## src/rtl/bus_rr_arbiter_pkg.sv

```systemverilog
// Shared definitions for the system-bus arbiter: FSM state encodings and the
// maximum master count the 3-bit owner index can address.
package bus_rr_arbiter_pkg;

  localparam int BUS_N_MAX = 8;

  typedef enum logic [1:0] {
    ST_IDLE    = 2'd0,
    ST_OWNED   = 2'd1,
    ST_RELEASE = 2'd2
  } arb_state_e;

endpackage

```

## src/rtl/bus_rr_arbiter_rr_pick.sv

```systemverilog
// Combinational rotate-priority encoder: first set request after 'last' (with
// wrap-around) wins, or the lowest set request when 'fixed' is high.
module rr_pick #(
  parameter int N = 8
) (
  input  logic [N-1:0] req,
  input  logic [2:0]   last,
  input  logic         fixed,
  output logic         any,
  output logic [2:0]   idx,
  output logic [N-1:0] onehot
);

  logic [2:0] cand;

  always_comb begin
    any    = 1'b0;
    idx    = '0;
    onehot = '0;
    cand   = '0;
    for (int i = 0; i < N; i++) begin
      if (fixed) cand = 3'(i);
      else       cand = 3'((int'(last) + 1 + i) % N);
      if (!any && req[cand]) begin
        any          = 1'b1;
        idx          = cand;
        onehot[cand] = 1'b1;
      end
    end
  end

endmodule

```

## src/rtl/bus_rr_arbiter.sv

```systemverilog
// Round-robin system-bus arbiter with a BUS_ready watchdog. A hung owner is revoked,
// flagged on bus_err and kept out of arbitration until it withdraws its request.
module bus_rr_arbiter
  import bus_rr_arbiter_pkg::*;
#(
  parameter int N       = 8,
  parameter int TIMEOUT = 255,
  parameter int TW      = 8,
  parameter bit FIXED   = 1'b0
) (
  input  logic         clk,
  input  logic         clr,
  input  logic [N-1:0] DMA,
  input  logic         BUS_ready,
  output logic [N-1:0] grant,
  output logic         BUS_req,
  output logic [2:0]   owner,
  output logic         bus_err
);

  // state   | meaning
  // IDLE    | no owner, arbitrate among eligible requests
  // OWNED   | grant held while owner requests, watchdog running
  // RELEASE | single grant=0 turnaround cycle after an owner leaves or is revoked

  arb_state_e    state_q, state_d;
  logic [N-1:0]  grant_q, grant_d;
  logic [N-1:0]  blocked_q, blocked_d;
  logic [2:0]    owner_q, owner_d;
  logic [2:0]    last_q, last_d;
  logic [TW-1:0] wdog_q, wdog_d;
  logic          bus_req_q, bus_req_d;
  logic          bus_err_q, bus_err_d;

  logic [N-1:0]  eligible, pick_onehot;
  logic [2:0]    pick_idx;
  logic          pick_any, owner_req;

  assign eligible  = DMA & ~blocked_q;
  assign owner_req = DMA[owner_q];

  rr_pick #(.N(N)) u_pick (
    .req    (eligible),
    .last   (last_q),
    .fixed  (FIXED),
    .any    (pick_any),
    .idx    (pick_idx),
    .onehot (pick_onehot)
  );

  always_comb begin
    state_d   = state_q;
    grant_d   = grant_q;
    owner_d   = owner_q;
    last_d    = last_q;
    wdog_d    = wdog_q;
    bus_err_d = 1'b0;
    blocked_d = blocked_q & DMA;

    case (state_q)
      // The turnaround cycle doubles as an arbitration slot, so the next owner
      // follows a single grant=0 cycle.
      ST_IDLE, ST_RELEASE: begin
        state_d = ST_IDLE;
        if (pick_any) begin
          state_d = ST_OWNED;
          grant_d = pick_onehot;
          owner_d = pick_idx;
          last_d  = pick_idx;
          wdog_d  = '0;
        end
      end
      ST_OWNED: begin
        if (!owner_req) begin
          grant_d = '0;
          state_d = ST_RELEASE;
        end else if (BUS_ready) begin
          wdog_d = '0;
        end else if (wdog_q == TW'(TIMEOUT)) begin
          grant_d   = '0;
          bus_err_d = 1'b1;
          blocked_d = blocked_d | grant_q;
          state_d   = ST_RELEASE;
        end else if (wdog_q != '1) begin
          wdog_d = wdog_q + 1'b1;
        end
      end
      default: begin
        grant_d = '0;
        state_d = ST_IDLE;
      end
    endcase

    bus_req_d = |grant_d;
  end

  always_ff @(posedge clk) begin
    if (!clr) begin
      state_q   <= ST_IDLE;
      grant_q   <= '0;
      owner_q   <= '0;
      last_q    <= 3'(N - 1);
      wdog_q    <= '0;
      blocked_q <= '0;
      bus_req_q <= 1'b0;
      bus_err_q <= 1'b0;
    end else begin
      state_q   <= state_d;
      grant_q   <= grant_d;
      owner_q   <= owner_d;
      last_q    <= last_d;
      wdog_q    <= wdog_d;
      blocked_q <= blocked_d;
      bus_req_q <= bus_req_d;
      bus_err_q <= bus_err_d;
    end
  end

  assign grant   = grant_q;
  assign BUS_req = bus_req_q;
  assign owner   = owner_q;
  assign bus_err = bus_err_q;

endmodule

```

## config.mk

```make
export PLATFORM = ihp-sg13g2
export DESIGN_NAME = bus_rr_arbiter
export DESIGN_NICKNAME = d
export VERILOG_FILES = /design/src/rtl/bus_rr_arbiter_pkg.sv /design/src/rtl/bus_rr_arbiter_rr_pick.sv /design/src/rtl/bus_rr_arbiter.sv
export SDC_FILE = /design/constraint.sdc
export NUM_CORES = 1
export LEC_CHECK = 0
export BUFFER_PORTS_ARGS = -buffer_cell sg13g2_buf_2
export CORE_MARGIN = 20
export CORE_UTILIZATION = 55
export DETAILED_ROUTE_END_ITERATION = 10
export GPL_TIMING_DRIVEN = 0
export PLACE_DENSITY = 0.74
export SYNTH_ARGS = -nofsm -noshare
export SYNTH_HDL_FRONTEND = slang
export SYNTH_HIERARCHICAL = 1
export SYNTH_SLANG_ARGS = --single-unit
export TNS_END_PERCENT = 1
```

## constraint.sdc

```tcl
create_clock -name clk -period 5.1 [get_ports clk]
set_input_delay 1.02 -clock clk [delete_from_list [all_inputs] [get_ports clk]]
set_output_delay 1.02 -clock clk [all_outputs]
set_load 0.05 [all_outputs]
```

## ihp-sg13g2_excerpts/config.mk

```make
# From ihp-sg13g2/config.mk (excerpt)
# The design's config.mk overrides what is set with ?=.
export DONT_USE_CELLS += \
sg13g2_lgcp_1 \
sg13g2_sighold \
sg13g2_slgcp_1 \
sg13g2_dfrbp_2
export IO_PLACER_V ?= Metal2
export IO_PLACER_H ?= Metal3
export CORE_MARGIN ?= 17.5
export PLACE_DENSITY ?= 0.65
export MIN_ROUTING_LAYER    ?= Metal2
export MAX_ROUTING_LAYER    ?= Metal5
```

## ihp-sg13g2_excerpts/tech.lef

```lef
# From ihp-sg13g2/lef/sg13g2_tech.lef (excerpt)
LAYER Metal1
  TYPE ROUTING ;
  DIRECTION HORIZONTAL ;
  PITCH 0.42 ;
  WIDTH 0.16 ;
END Metal1
LAYER Metal2
  TYPE ROUTING ;
  DIRECTION VERTICAL ;
  PITCH 0.48 ;
  WIDTH 0.20 ;
END Metal2
LAYER Metal3
  TYPE ROUTING ;
  DIRECTION HORIZONTAL ;
  PITCH 0.42 ;
  WIDTH 0.20 ;
END Metal3
LAYER Metal4
  TYPE ROUTING ;
  DIRECTION VERTICAL ;
  PITCH 0.48 ;
  WIDTH 0.20 ;
END Metal4
LAYER Metal5
  TYPE ROUTING ;
  DIRECTION HORIZONTAL ;
  PITCH 0.42 ;
  WIDTH 0.20 ;
END Metal5
# From ihp-sg13g2/lef/sg13g2_stdcell.lef (excerpt)
SITE CoreSite
  CLASS CORE ;
  SIZE 0.48 BY 3.78 ;
END CoreSite
```

## ihp-sg13g2_excerpts/setRC.tcl

```tcl
# From ihp-sg13g2/setRC.tcl (excerpt)
# kohm/um and pF/um, for estimates until the routed wires are extracted.
set_layer_rc -layer Metal2 -resistance 2.53519E-03 -capacitance 1.69121E-04
set_layer_rc -layer Metal3 -resistance 1.54329E-03 -capacitance 1.82832E-04
set_layer_rc -layer Metal4 -resistance 6.31424E-04 -capacitance 1.66454E-04
set_layer_rc -layer Metal5 -resistance 6.84051E-04 -capacitance 8.57431E-05
set_wire_rc -signal -resistance 2.07259E-03 -capacitance 1.73072E-04
set_wire_rc -clock -resistance 2.48603E-03 -capacitance 1.44812E-04
```

## ihp-sg13g2_excerpts/cells.lib

```liberty
/* Excerpt of the cell library that the flow read, with its values unchanged. Cells: for some kinds
   of gate, the type with the most total area after synthesis of run 1. It also covers part of the
   worst setup path after synthesis of run 1. Delay tables are given for some arcs of that path. Of
   an arc's conditions, only those that set its delay on the path are kept. Further tables are
   examples, with their first few index points only. Other cells, attributes and tables are omitted.
   */
/* ihp-sg13g2/lib/sg13g2_stdcell_typ_1p20V_25C.lib */
library (sg13g2_stdcell_typ_1p20V_25C) {
  delay_model : table_lookup;
  capacitive_load_unit (1,pf);
  leakage_power_unit : "1pW";
  time_unit : "1ns";
  voltage_unit : "1V";
  nom_temperature : 25;
  nom_voltage : 1.2;
  operating_conditions (sg13g2_stdcell_typ_1p20V_25C) {
    process : 1;
    temperature : 25;
    voltage : 1.2;
  }
  lu_table_template (TIMING_DELAY_7x7ds1) {
    variable_1 : input_net_transition;
    variable_2 : total_output_net_capacitance;
  }
  power_lut_template (passive_POWER_7x1ds1) {
    variable_1 : input_transition_time;
  }
  cell (sg13g2_a21oi_1) {
    area : 9.072;
    cell_leakage_power : 114.477;
    pin (Y) {
      direction : "output";
      function : "!((A1*A2)+B1)";
      timing () {
        related_pin : "B1";
        timing_sense : negative_unate;
        timing_type : combinational;
        when : "(A1 * !A2)";
        cell_rise (TIMING_DELAY_7x7ds1) {
          index_1 ("0.0186, 0.0966, 0.174, 0.3294, 0.6408, 1.263, 2.5074");
          index_2 ("0.001, 0.0234, 0.039, 0.0648, 0.108, 0.18, 0.3");
          values ( \
            "0.0442518, 0.177882, 0.26846, 0.41776, 0.667508, 1.08338, 1.7764", \
            "0.0714742, 0.213119, 0.303945, 0.453705, 0.703854, 1.11994, 1.81422", \
            "0.0880628, 0.246723, 0.338496, 0.488213, 0.738568, 1.15557, 1.84807", \
            "0.110441, 0.306734, 0.407092, 0.56081, 0.811394, 1.22783, 1.92065", \
            "0.141166, 0.397947, 0.520893, 0.695059, 0.958079, 1.3774, 2.0701", \
            "0.181362, 0.523613, 0.681658, 0.900786, 1.2082, 1.66193, 2.36418", \
            "0.233712, 0.687653, 0.901985, 1.1898, 1.58521, 2.13159, 2.91669" \
          );
        }
      }
    }
    pin (A1) {
      direction : "input";
      capacitance : 0.00301392;
    }
    pin (A2) {
      direction : "input";
      capacitance : 0.00304949;
    }
    pin (B1) {
      direction : "input";
      capacitance : 0.00287829;
    }
  }
  cell (sg13g2_dfrbpq_1) {
    area : 48.9888;
    cell_leakage_power : 510.516;
    pin (Q) {
      direction : "output";
      function : "IQ";
    }
    pin (CLK) {
      direction : "input";
      capacitance : 0.00276968;
      internal_power () {
        rise_power (passive_POWER_7x1ds1) {
          index_1 ("0.0186, 0.0966");
          values ( \
            "0.0110468, 0.0106605" \
          );
        }
      }
    }
    pin (D) {
      direction : "input";
      capacitance : 0.00141962;
    }
    pin (RESET_B) {
      direction : "input";
      capacitance : 0.00508666;
    }
    ff (IQ,IQN) {
      clear : "RESET_B'";
      clocked_on : "CLK";
      next_state : "D";
    }
  }
  cell (sg13g2_inv_1) {
    area : 5.4432;
    pin (Y) {
      direction : "output";
      function : "!(A)";
      timing () {
        related_pin : "A";
        timing_sense : negative_unate;
        timing_type : combinational;
        cell_fall (TIMING_DELAY_7x7ds1) {
          index_1 ("0.0186, 0.0966, 0.174, 0.3294, 0.6408, 1.263, 2.5074");
          index_2 ("0.001, 0.0234, 0.039, 0.0648, 0.108, 0.18, 0.3");
          values ( \
            "0.0198838, 0.0721482, 0.106608, 0.163526, 0.258838, 0.417664, 0.68239", \
            "0.0396842, 0.11785, 0.155482, 0.21366, 0.309006, 0.467732, 0.732414", \
            "0.0504068, 0.151895, 0.196172, 0.259858, 0.357974, 0.517016, 0.781368", \
            "0.0639681, 0.20284, 0.259958, 0.33725, 0.447722, 0.613551, 0.87889", \
            "0.0825663, 0.278092, 0.355484, 0.457674, 0.59548, 0.788178, 1.07181", \
            "0.10692, 0.382434, 0.493138, 0.633677, 0.820791, 1.06594, 1.40599", \
            "0.138582, 0.518518, 0.678865, 0.883179, 1.1421, 1.4823, 1.92415" \
          );
        }
      }
    }
    pin (A) {
      direction : "input";
      capacitance : 0.00286745;
    }
  }
  cell (sg13g2_mux2_1) {
    area : 18.144;
    cell_leakage_power : 246.339;
    pin (X) {
      direction : "output";
      function : "(!S*A0)+(S*A1)";
    }
    pin (A0) {
      direction : "input";
      capacitance : 0.00278055;
    }
    pin (A1) {
      direction : "input";
      capacitance : 0.00288461;
    }
    pin (S) {
      direction : "input";
      capacitance : 0.00505031;
    }
  }
  cell (sg13g2_nand2_1) {
    area : 7.2576;
    cell_leakage_power : 81.2456;
    pin (Y) {
      direction : "output";
      function : "!(A*B)";
    }
    pin (A) {
      direction : "input";
      capacitance : 0.00288593;
    }
    pin (B) {
      direction : "input";
      capacitance : 0.00297812;
    }
  }
  cell (sg13g2_o21ai_1) {
    area : 9.072;
    cell_leakage_power : 126.64;
    pin (Y) {
      direction : "output";
      function : "!((A1+A2)*B1)";
    }
    pin (A1) {
      direction : "input";
      capacitance : 0.00337155;
    }
    pin (A2) {
      direction : "input";
      capacitance : 0.0033406;
    }
    pin (B1) {
      direction : "input";
      capacitance : 0.00320963;
    }
  }
}
```

==> Cells and area after synthesis of run 1, for the excerpt's cell types <==
{ "synth_cells_by_type": {"columns": ["cell", "n", "area_um2"], "rows": [
  ["dfrbpq_1", 34, 1665.6],
  ["mux2_1", 27, 489.9],
  ["o21ai_1", 40, 362.9],
  ["nand2_1", 46, 333.8],
  ["a21oi_1", 34, 308.4],
  ["inv_1", 30, 163.3],
  ["other types (30)", 224, 2452.4],
  ["all cells", 435, 5776.4]
]} }

==> Cell delays on the worst setup path before layout of run 1 <==
No wires, ideal clock.
{ "synth_launch": {"kind": "input-to-reg", "input_arrival_ns": 1.0200} }
{ "synth_arcs": {"columns": ["cell", "pins", "edges", "in_slew_ns", "fanout", "output_load_pF", "cell_delay_ns"], "rows": [
  ["nor2b_1", "B_N -> Y", "rise -> rise", 0.0000, 5, 0.0146, 0.1435],
  ["inv_1", "A -> Y", "rise -> fall", 0.1378, 3, 0.0086, 0.0763],
  ["mux2_1", "A0 -> X", "fall -> fall", 0.0543, 2, 0.0061, 0.1287],
  ["a221oi_1", "B2 -> Y", "fall -> rise", 0.0445, 6, 0.0205, 0.2910],
  ["or3_1", "B -> X", "rise -> rise", 0.3205, 3, 0.0140, 0.2028],
  ["or4_1", "B -> X", "rise -> rise", 0.0726, 5, 0.0168, 0.1437],
  ["or3_1", "C -> X", "rise -> rise", 0.0812, 3, 0.0078, 0.1057],
  ["nand2b_1", "B -> Y", "rise -> fall", 0.0440, 1, 0.0022, 0.0509],
  ["buf_1", "A -> X", "fall -> fall", 0.0310, 9, 0.0262, 0.1195],
  ["nor2_1", "B -> Y", "fall -> rise", 0.0881, 9, 0.0236, 0.2007],
  ["inv_1", "A -> Y", "rise -> fall", 0.2111, 1, 0.0028, 0.0626],
  ["a21oi_1", "B1 -> Y", "fall -> rise", 0.0462, 1, 0.0027, 0.0642],
  ["a21o_1", "B1 -> X", "rise -> rise", 0.0541, 1, 0.0014, 0.0696]
]} }
{ "synth_path_end": {"arrival_time_ns": 2.6792, "required_ns": 4.9826, "path_slack_ns": 2.3034} }

==> results of run 1 <==
[final timing paths]
check | slack [ps] | startpoint | end | cells past startpoint
setup / recovery | 1580 | DMA[1] | BUS_req | 16
hold / removal | 300 | blocked_q[2] | blocked_q[2] | 2
setup reg to reg | 2030 | last_q[0] | wdog_q[5] | 17
hold reg to reg | 300 | blocked_q[2] | blocked_q[2] | 2
[power by group through the flow]
stage / Sequential (mW) / Clock (mW) / Combinational [mW]
after detailed placement: 0.413 / 0 / 0.440
after global routing: 0.411 / 0.148 / 0.488
after floorplan: 0.434 / 0 / 0.301
after global placement: 0.412 / 0 / 0.423
final: 0.409 / 0.132 / 0.454
after CTS: 0.409 / 0.136 / 0.442
[state kept, by name, indices dropped and copies added, names as in the netlist]
signal / flops
blocked_q: 8
bus_err: 1
owner: 3
state_q: 2
wdog_q: 8
BUS_req: 1
last_q: 3
grant: 8
[critical path, delay by kind of cell]
| kind | cells | cell delay (ps) |
|---|---|---|
| mux | 1 | 180 |
| buf+inv | 6 | 700 |
| compound gates | 3 | 660 |
| simple gates | 6 | 1050 |
[routing by layer]
layer	vias to the layer above	global-route usage, %	wire length [µm]
Metal1	1736	-	-
Metal2	1621	22.78	6638
Metal3	193	14.82	6042
Metal4	11	0.09328	761
Metal5	-	0	83
[area by class of cell]
class | count | area [µm²] | share of cell area, %
clock inverter | 6 | 32.66 | 0.4982
buffer | 21 | 214.1 | 3.266
clock buffer | 9 | 130.6 | 1.993
timing repair buffer | 43 | 353.8 | 5.397
multi-input combinational | 348 | 3720 | 56.74
tie | 38 | 275.8 | 4.207
sequential | 34 | 1666 | 25.41
inverter | 30 | 163.3 | 2.491
[cell usage in the layout (no fill, tap or decap), types with 10 or more instances in the layout]
| master | count |
|---|---|
| nand3_1 | 27 |
| buf_4 | 12 |
| dfrbpq_1 | 34 |
| and2_1 | 14 |
| a21o_1 | 15 |
| nor2b_1 | 15 |
| nor4_1 | 10 |
| tiehi | 34 |
| a21oi_1 | 34 |
| nand2_1 | 46 |
| mux2_1 | 27 |
| a22oi_1 | 17 |
| buf_2 | 27 |
| inv_1 | 36 |
| buf_1 | 32 |
| nor2_1 | 33 |
| o21ai_1 | 40 |
[metrics by stage]
stage                     instances  setup WS [ps]  area [µm²]  hold WS, ps  power [mW]
after floorplan                 471           2303        6038        269.3      0.7354
after global placement          494           1526        6247        281.5      0.8350
after detailed placement        514           1433        6392        285.8      0.8530
after CTS                       529           1657        6555        298.4      0.9880
after global routing            529           1438        6555        312.4       1.047
final                           529           1582        6555        296.9      0.9949
[kinds of logic after synthesis]
logic type	share of synthesized area (%)
multiplexers	12.44
other	0.2513
XOR/XNOR	0.2513
buffers and inverters	6.533
AO/OA/AOI/OAI	20.37
flip-flops	28.83
AND/OR/NAND/NOR	31.32
==> results.md, run 1 <==
* Status: complete, no violations
* First-pass GRT wire length at 21030 µm
* Port Buffers at 23
* Hold Crit Class: register to register
* Final ANT Viol Nets at 0
* Biggest cell delay along the critical path at 480 ps
* Final Hold Fails at 0
* Synth area leader: dfrbpq_1
* RePlAce Congestion at 0.4957
* Cells after Synth at roughly 440
* Diode count at 0
* Die Wd at approximately 140 µm
* Synth top area share at 28.83%
* # Taps at 0
* Share of post-route cells with drive strength above 1 at 9.452%
* CTS max path bufs at 2
* Cell area after synthesis at 0.005777 mm²
* CP required at 5200 ps
* Logic pwr share at a little under half
* Worst slew margin at 77.47%
* Starting density of the core at about 57%
* Largest net degree at the start of global routing at 11
* DIE AREA at 0.02030 mm²
* Setup Skew at 7.550 ps
* Slowest library cell on the worst path: a221oi_1
* Vias per inst at 6.732
* Grt total ovfl at 0
* Final Setup Violations at 0
* CTS H-tree lvls at 3
* CP endpoint kind: register
* Core region area at 0.01005 mm²
* PD cells at 151.8 mW/mm²
* Fin crit period at 3518 ps
* FILL cells at approximately 600
* Synth area leaders: dfrbpq_1, mux2_1, o21ai_1, nand2_1, a21oi_1
* WL/cell at 25.57 µm
* DRC errors left at 0
* Pleak at 236.3 nW
* DRT iter0 DRCs at 311
* Switching Share at 36.28%
* Fin. max-slew vios at 0
* Library cells used by synthesis at 36
* F_max at 284.3 MHz
* TNS Setup at 0 ps
* Worst slew pin tran at 565.0 ps
* Clock root cell: buf_4
* Pins over their fanout limit at 0
* Syn_area_per_cell at 13.28 µm²
* CTS tree: done
* CTS buffer count at 9
* Most frequent cell after synthesis: nand2_1
* List of most frequent post-synthesis cells: nand2_1, o21ai_1, a21oi_1, dfrbpq_1, nor2_1
* Row Count at 26
* NetSw at 0.3609 mW
* GRT Total Usage at ~9.2%
* Worst-path cell chain: buf_2 > nor2b_1 > inv_1 > mux2_1 > a221oi_1 > or3_1 > or4_1 > or3_1 > nand2b_1 > buf_1 > buf_1 > nor2_1 > buf_1 > inv_1 > a21oi_1 > a21o_1
* Clock network power share at 13.3%
* Post-Route WL at 13530 µm
* Seq/Total Area, Yosys at 28.83%
* MaxCap Viol Count at 0
* Most frequent CP cell: buf_1
* Clock Sinks at 34
* Reg power frac at slightly above 40%
* Top_reg_cell synth: dfrbpq_1
* Routed vias at between 3000 and 4000
* Antenna violations before repair at 0
* # hold bufs at CTS at 0
* Yosys reg bits at 34
* Crit path max fanout at 8
* RSZ-0062 raised after global routing: false
* Final Util at 65.24%
* Vias in the first global route at about 3300
* HPWL Detailed at 10650 µm
* Nets at between 500 and 600
* Power Internal at around 0.63 mW
* Io pins at 24
* Post-CTS Resized at 0
* Layout Area Growth over Synthesis at 13.47%
* Type of the worst setup path: input port to register
* Clk pin slew, worst setup/hold paths at around 40 ps
* Post-CTS Setup Bufs at 0
* VDD IR-drop max at approximately 1500 µV
* Period utilization at 68.98%
* Die span in y at between 100 and 150 µm
* Crit path DAT at 3620 ps
* Worst skew pair latency at 220 ps
* YS warnings at 4
* 1st-pass router iterations at 5
* CP startpoint kind: input port
No activity file was read; power rests on OpenSTA's default activity.
==> run 2, diff against run 1 <==
Settings changed: ABC_AREA from default to 1, PLACE_DENSITY 0.74 to 0.78.
Clock period 5.1 ns to 3.2 ns, I/O delays scaled along.
==> run 2 against run 1 <==
  * First-iteration DRC count fell by 23%
  * Final cell count rose by 8.5%
  * Utilization rose by 2.2 points
  * Hold slack got worse by 10 ps
  * Critical path depth rose by 4
  * Sequential share of layout area rose by 2.8 points
  * Die area fell by 7.6%
  * Non-clock buffer count fell by 23
  * Register-to-register slack got worse by 1400 ps
  * Count of clock-buffer cells in the layout did not move
  * Final area fell by 10%
  * Highest routed layer is now Metal4
==> results.md, run 2 <==
* Status: complete, no violations
* Diode count at 0 (unchanged)
* Setup Skew at 5.221 ps (-2.330 ps)
* CP required at 3270 ps (-1930 ps)
* Clock root cell: buf_4
* CTS tree: done
* List of most frequent post-synthesis cells: nand2_1, nor2_1, inv_1
* Metal4 Routed Length at 385 µm (-49%)
* Wire length on Metal3 at 4935 µm (-18%)
* Port Buffers at 22 (-4.3%)
* Type of the worst setup path: input port to register
* Vias in the first global route at 2995 (-9.9%)
* WL/cell at 18.36 µm (-28%)
* Worst slew pin tran at 450.1 ps (-114.9 ps)
* Worst skew pair latency at 210 ps (about the same)
* Final Setup Violations at 0 (unchanged)
* DRC errors left at 0 (unchanged)
* Post-Route WL at 10540 µm (-22%)
* Grt total ovfl at 0 (unchanged)
* Largest net degree at the start of global routing at 9 (-2)
* CTS max path bufs at 2 (unchanged)
* Io pins at 24 (unchanged)
* Share of post-route cells with drive strength above 1 at 9.582% (+0.13 points)
* Core region area at 0.008753 mm² (-13%)
* Synth top area share at 32.22% (+3.4 points)
* RSZ-0062 raised after global routing: false
* Biggest cell delay along the critical path at 170 ps (-310 ps)
* GRT Total Usage at 7.759% (-1.4 points)
* Post-CTS Setup Bufs at 0 (unchanged)
* DIE AREA at 0.01875 mm² (-7.6%)
* Routed vias at 3074 (-14%)
* Fin. max-slew vios at 0 (unchanged)
* Pleak at 191.0 nW (-19%)
* Post-CTS Resized at 0 (unchanged)
* Synth area leader: dfrbpq_1
* F_max at 376.3 MHz
* FILL cells at 513 (-12%)
* Seq/Total Area, Yosys at 32.22% (+3.4 points)
* Period utilization at 83.04%
* HPWL Detailed at 8779 µm (-18%)
* Slowest library cell on the worst path: nand3_1
* CTS buffer count at 9 (unchanged)
* Clock Sinks at 34 (unchanged)
* Clk pin slew, worst setup/hold paths at 40 ps (about the same)
* DRT iter0 DRCs at 238 (-23%)
* Post-route Metal2 wirelength at 5217 µm (-21%)
* CP startpoint kind: input port
* Final worst slack at 542.8 ps (-1039 ps)
* RePlAce Congestion at 0.5202 (+4.9%)
* Most frequent cell after synthesis: nand2_1
* Final ANT Viol Nets at 0 (unchanged)
* Yosys reg bits at 34 (unchanged)
* PD cells at 280.7 mW/mm² (+85%)
* TNS Setup at 0 ps (unchanged)
* Most frequent CP cell: inv_1
* MaxCap Viol Count at 0 (unchanged)
* CTS H-tree lvls at 3 (unchanged)
* Crit path max fanout at 8 (unchanged)
* # hold bufs at CTS at 0 (unchanged)
* VDD IR-drop max at 5820 µV (+280%)
* Fin crit period at ~2700 ps
* Worst slew margin at 82.05% (+4.6 points)
* Library cells used by synthesis at 25 (-31%)
* Post-Place Setup Slack at 324.4 ps (-1108 ps)
* Final Hold Fails at 0 (unchanged)
* Antenna violations before repair at 0 (unchanged)
* Die Wd at 136.9 µm (-3.9%)
* YS warnings at 4 (unchanged)
* Starting density of the core at 59.06% (+1.6 points)
* Worst reg2reg path depth at 20 (+3)
* Pins over their fanout limit at 0 (unchanged)
* Nets at 581 (+8.4%)
* Most frequent cells in the layout: nand2_1, nor2_1, inv_1
* Die span in y at 136.9 µm (-3.9%)
* Hold Crit Class: register to register
* Top_reg_cell synth: dfrbpq_1
* Row Count at 24 (-7.7%)
* Hold Path Stages at 2 (unchanged)
* # Taps at 0 (unchanged)
* 1st-pass router iterations at 4 (-1)
* Crit path DAT at 2730 ps (-890 ps)
* Commonest non-fill, non-tap cell in the layout: nand2_1
* Cell area after synthesis at 0.005169 mm² (-11%)
* Synth area leaders: dfrbpq_1, nand2_1, nor2_1, inv_1, nand3_1
* First-pass GRT wire length at 17440 µm (-17%)
* CP endpoint kind: register
* Vias per inst at 5.355 (-20%)
* Syn_area_per_cell at 10.64 µm² (-20%)
* Cells after Synth at 486 (+12%)
* Worst-path cell chain: buf_2 > inv_1 > nor2_1 > nor2b_1 > nor2_1 > nand2_1 > nand3_1 > nand2_2 > nor2_2 > nand3_1 > nor3_2 > nand3b_1 > inv_1 > nor2_1 > inv_1 > nand2_2 > buf_1 > inv_1 > a21oi_1 > nor3_1
* Layout Area Growth over Synthesis at 14.18%
run 2: kinds of logic (layout without fill, tap and decap cells):
logic type             Yosys count  after routing  share of synthesized area (%)
buffers and inverters           74            123                          8.424
AND/OR/NAND/NOR                328            328                          50.61
AO/OA/AOI/OAI                   48             48                          8.458
flip-flops                      34             34                          32.22
other                            2             41                         0.2808
run 2: worst paths after layout:
kind,slack [ps],start,end
setup / recovery,540,DMA[4],wdog_q[3]
hold / removal,290,wdog_q[6],wdog_q[6]
setup reg to reg,590,last_q[0],wdog_q[3]
hold reg to reg,290,wdog_q[6],wdog_q[6]
run 2: per-stage QoR:
stage | area (µm²) | total power, mW | hold slack (ps) | util (%) | std cells
floorplan | 5452 | 1.246 | 263.8 | - | 525
global placement | 5652 | 1.412 | 278.7 | 64.57 | 547
detailed placement | 5739 | 1.446 | 278.6 | 65.57 | 559
CTS | 5902 | 1.654 | 288.0 | 67.43 | 574
global route | 5902 | 1.779 | 303.9 | 67.43 | 574
finish | 5902 | 1.657 | 286.8 | 67.43 | 574
run 2: power by group:
group / total, mW / switching [mW] / internal [mW]
registers: 0.700 / 0.0441 / 0.656
logic: 0.748 / 0.512 / 0.236
clock network: 0.208 / 0.0994 / 0.109
total: 1.66 / 0.656 / 1.00
run 2: area by class of cell:
class / count / area, µm² / share of cell area (%)
buffer: 7 / 67.13 / 1.137
clock buffer: 9 / 130.6 / 2.213
clock inverter: 6 / 32.66 / 0.5533
inverter: 67 / 368.3 / 6.240
multi-input combinational: 376 / 3054 / 51.74
sequential: 34 / 1666 / 28.22
tie: 41 / 297.6 / 5.042
timing repair buffer: 34 / 286.7 / 4.857
run 2: critical path: cells and delay by family:
| kind | cells | cell delay [ps] |
|---|---|---|
| and+or+nand+nor | 13 | 1390 |
| buffers and inverters | 6 | 620 |
| AOI/OAI and AO/OA | 1 | 60 |
run 2: layer usage:
| metal | vias up | global-route usage (%) | part of all wire (%) |
|---|---|---|---|
| Metal1 | 1665 | - | - |
| Metal3 | 89 | 13.03 | 47 |
| Metal5 | - | 0 | 0 |
| Metal4 | 0 | 0 | 3.7 |
| Metal2 | 1320 | 18.65 | 50 |
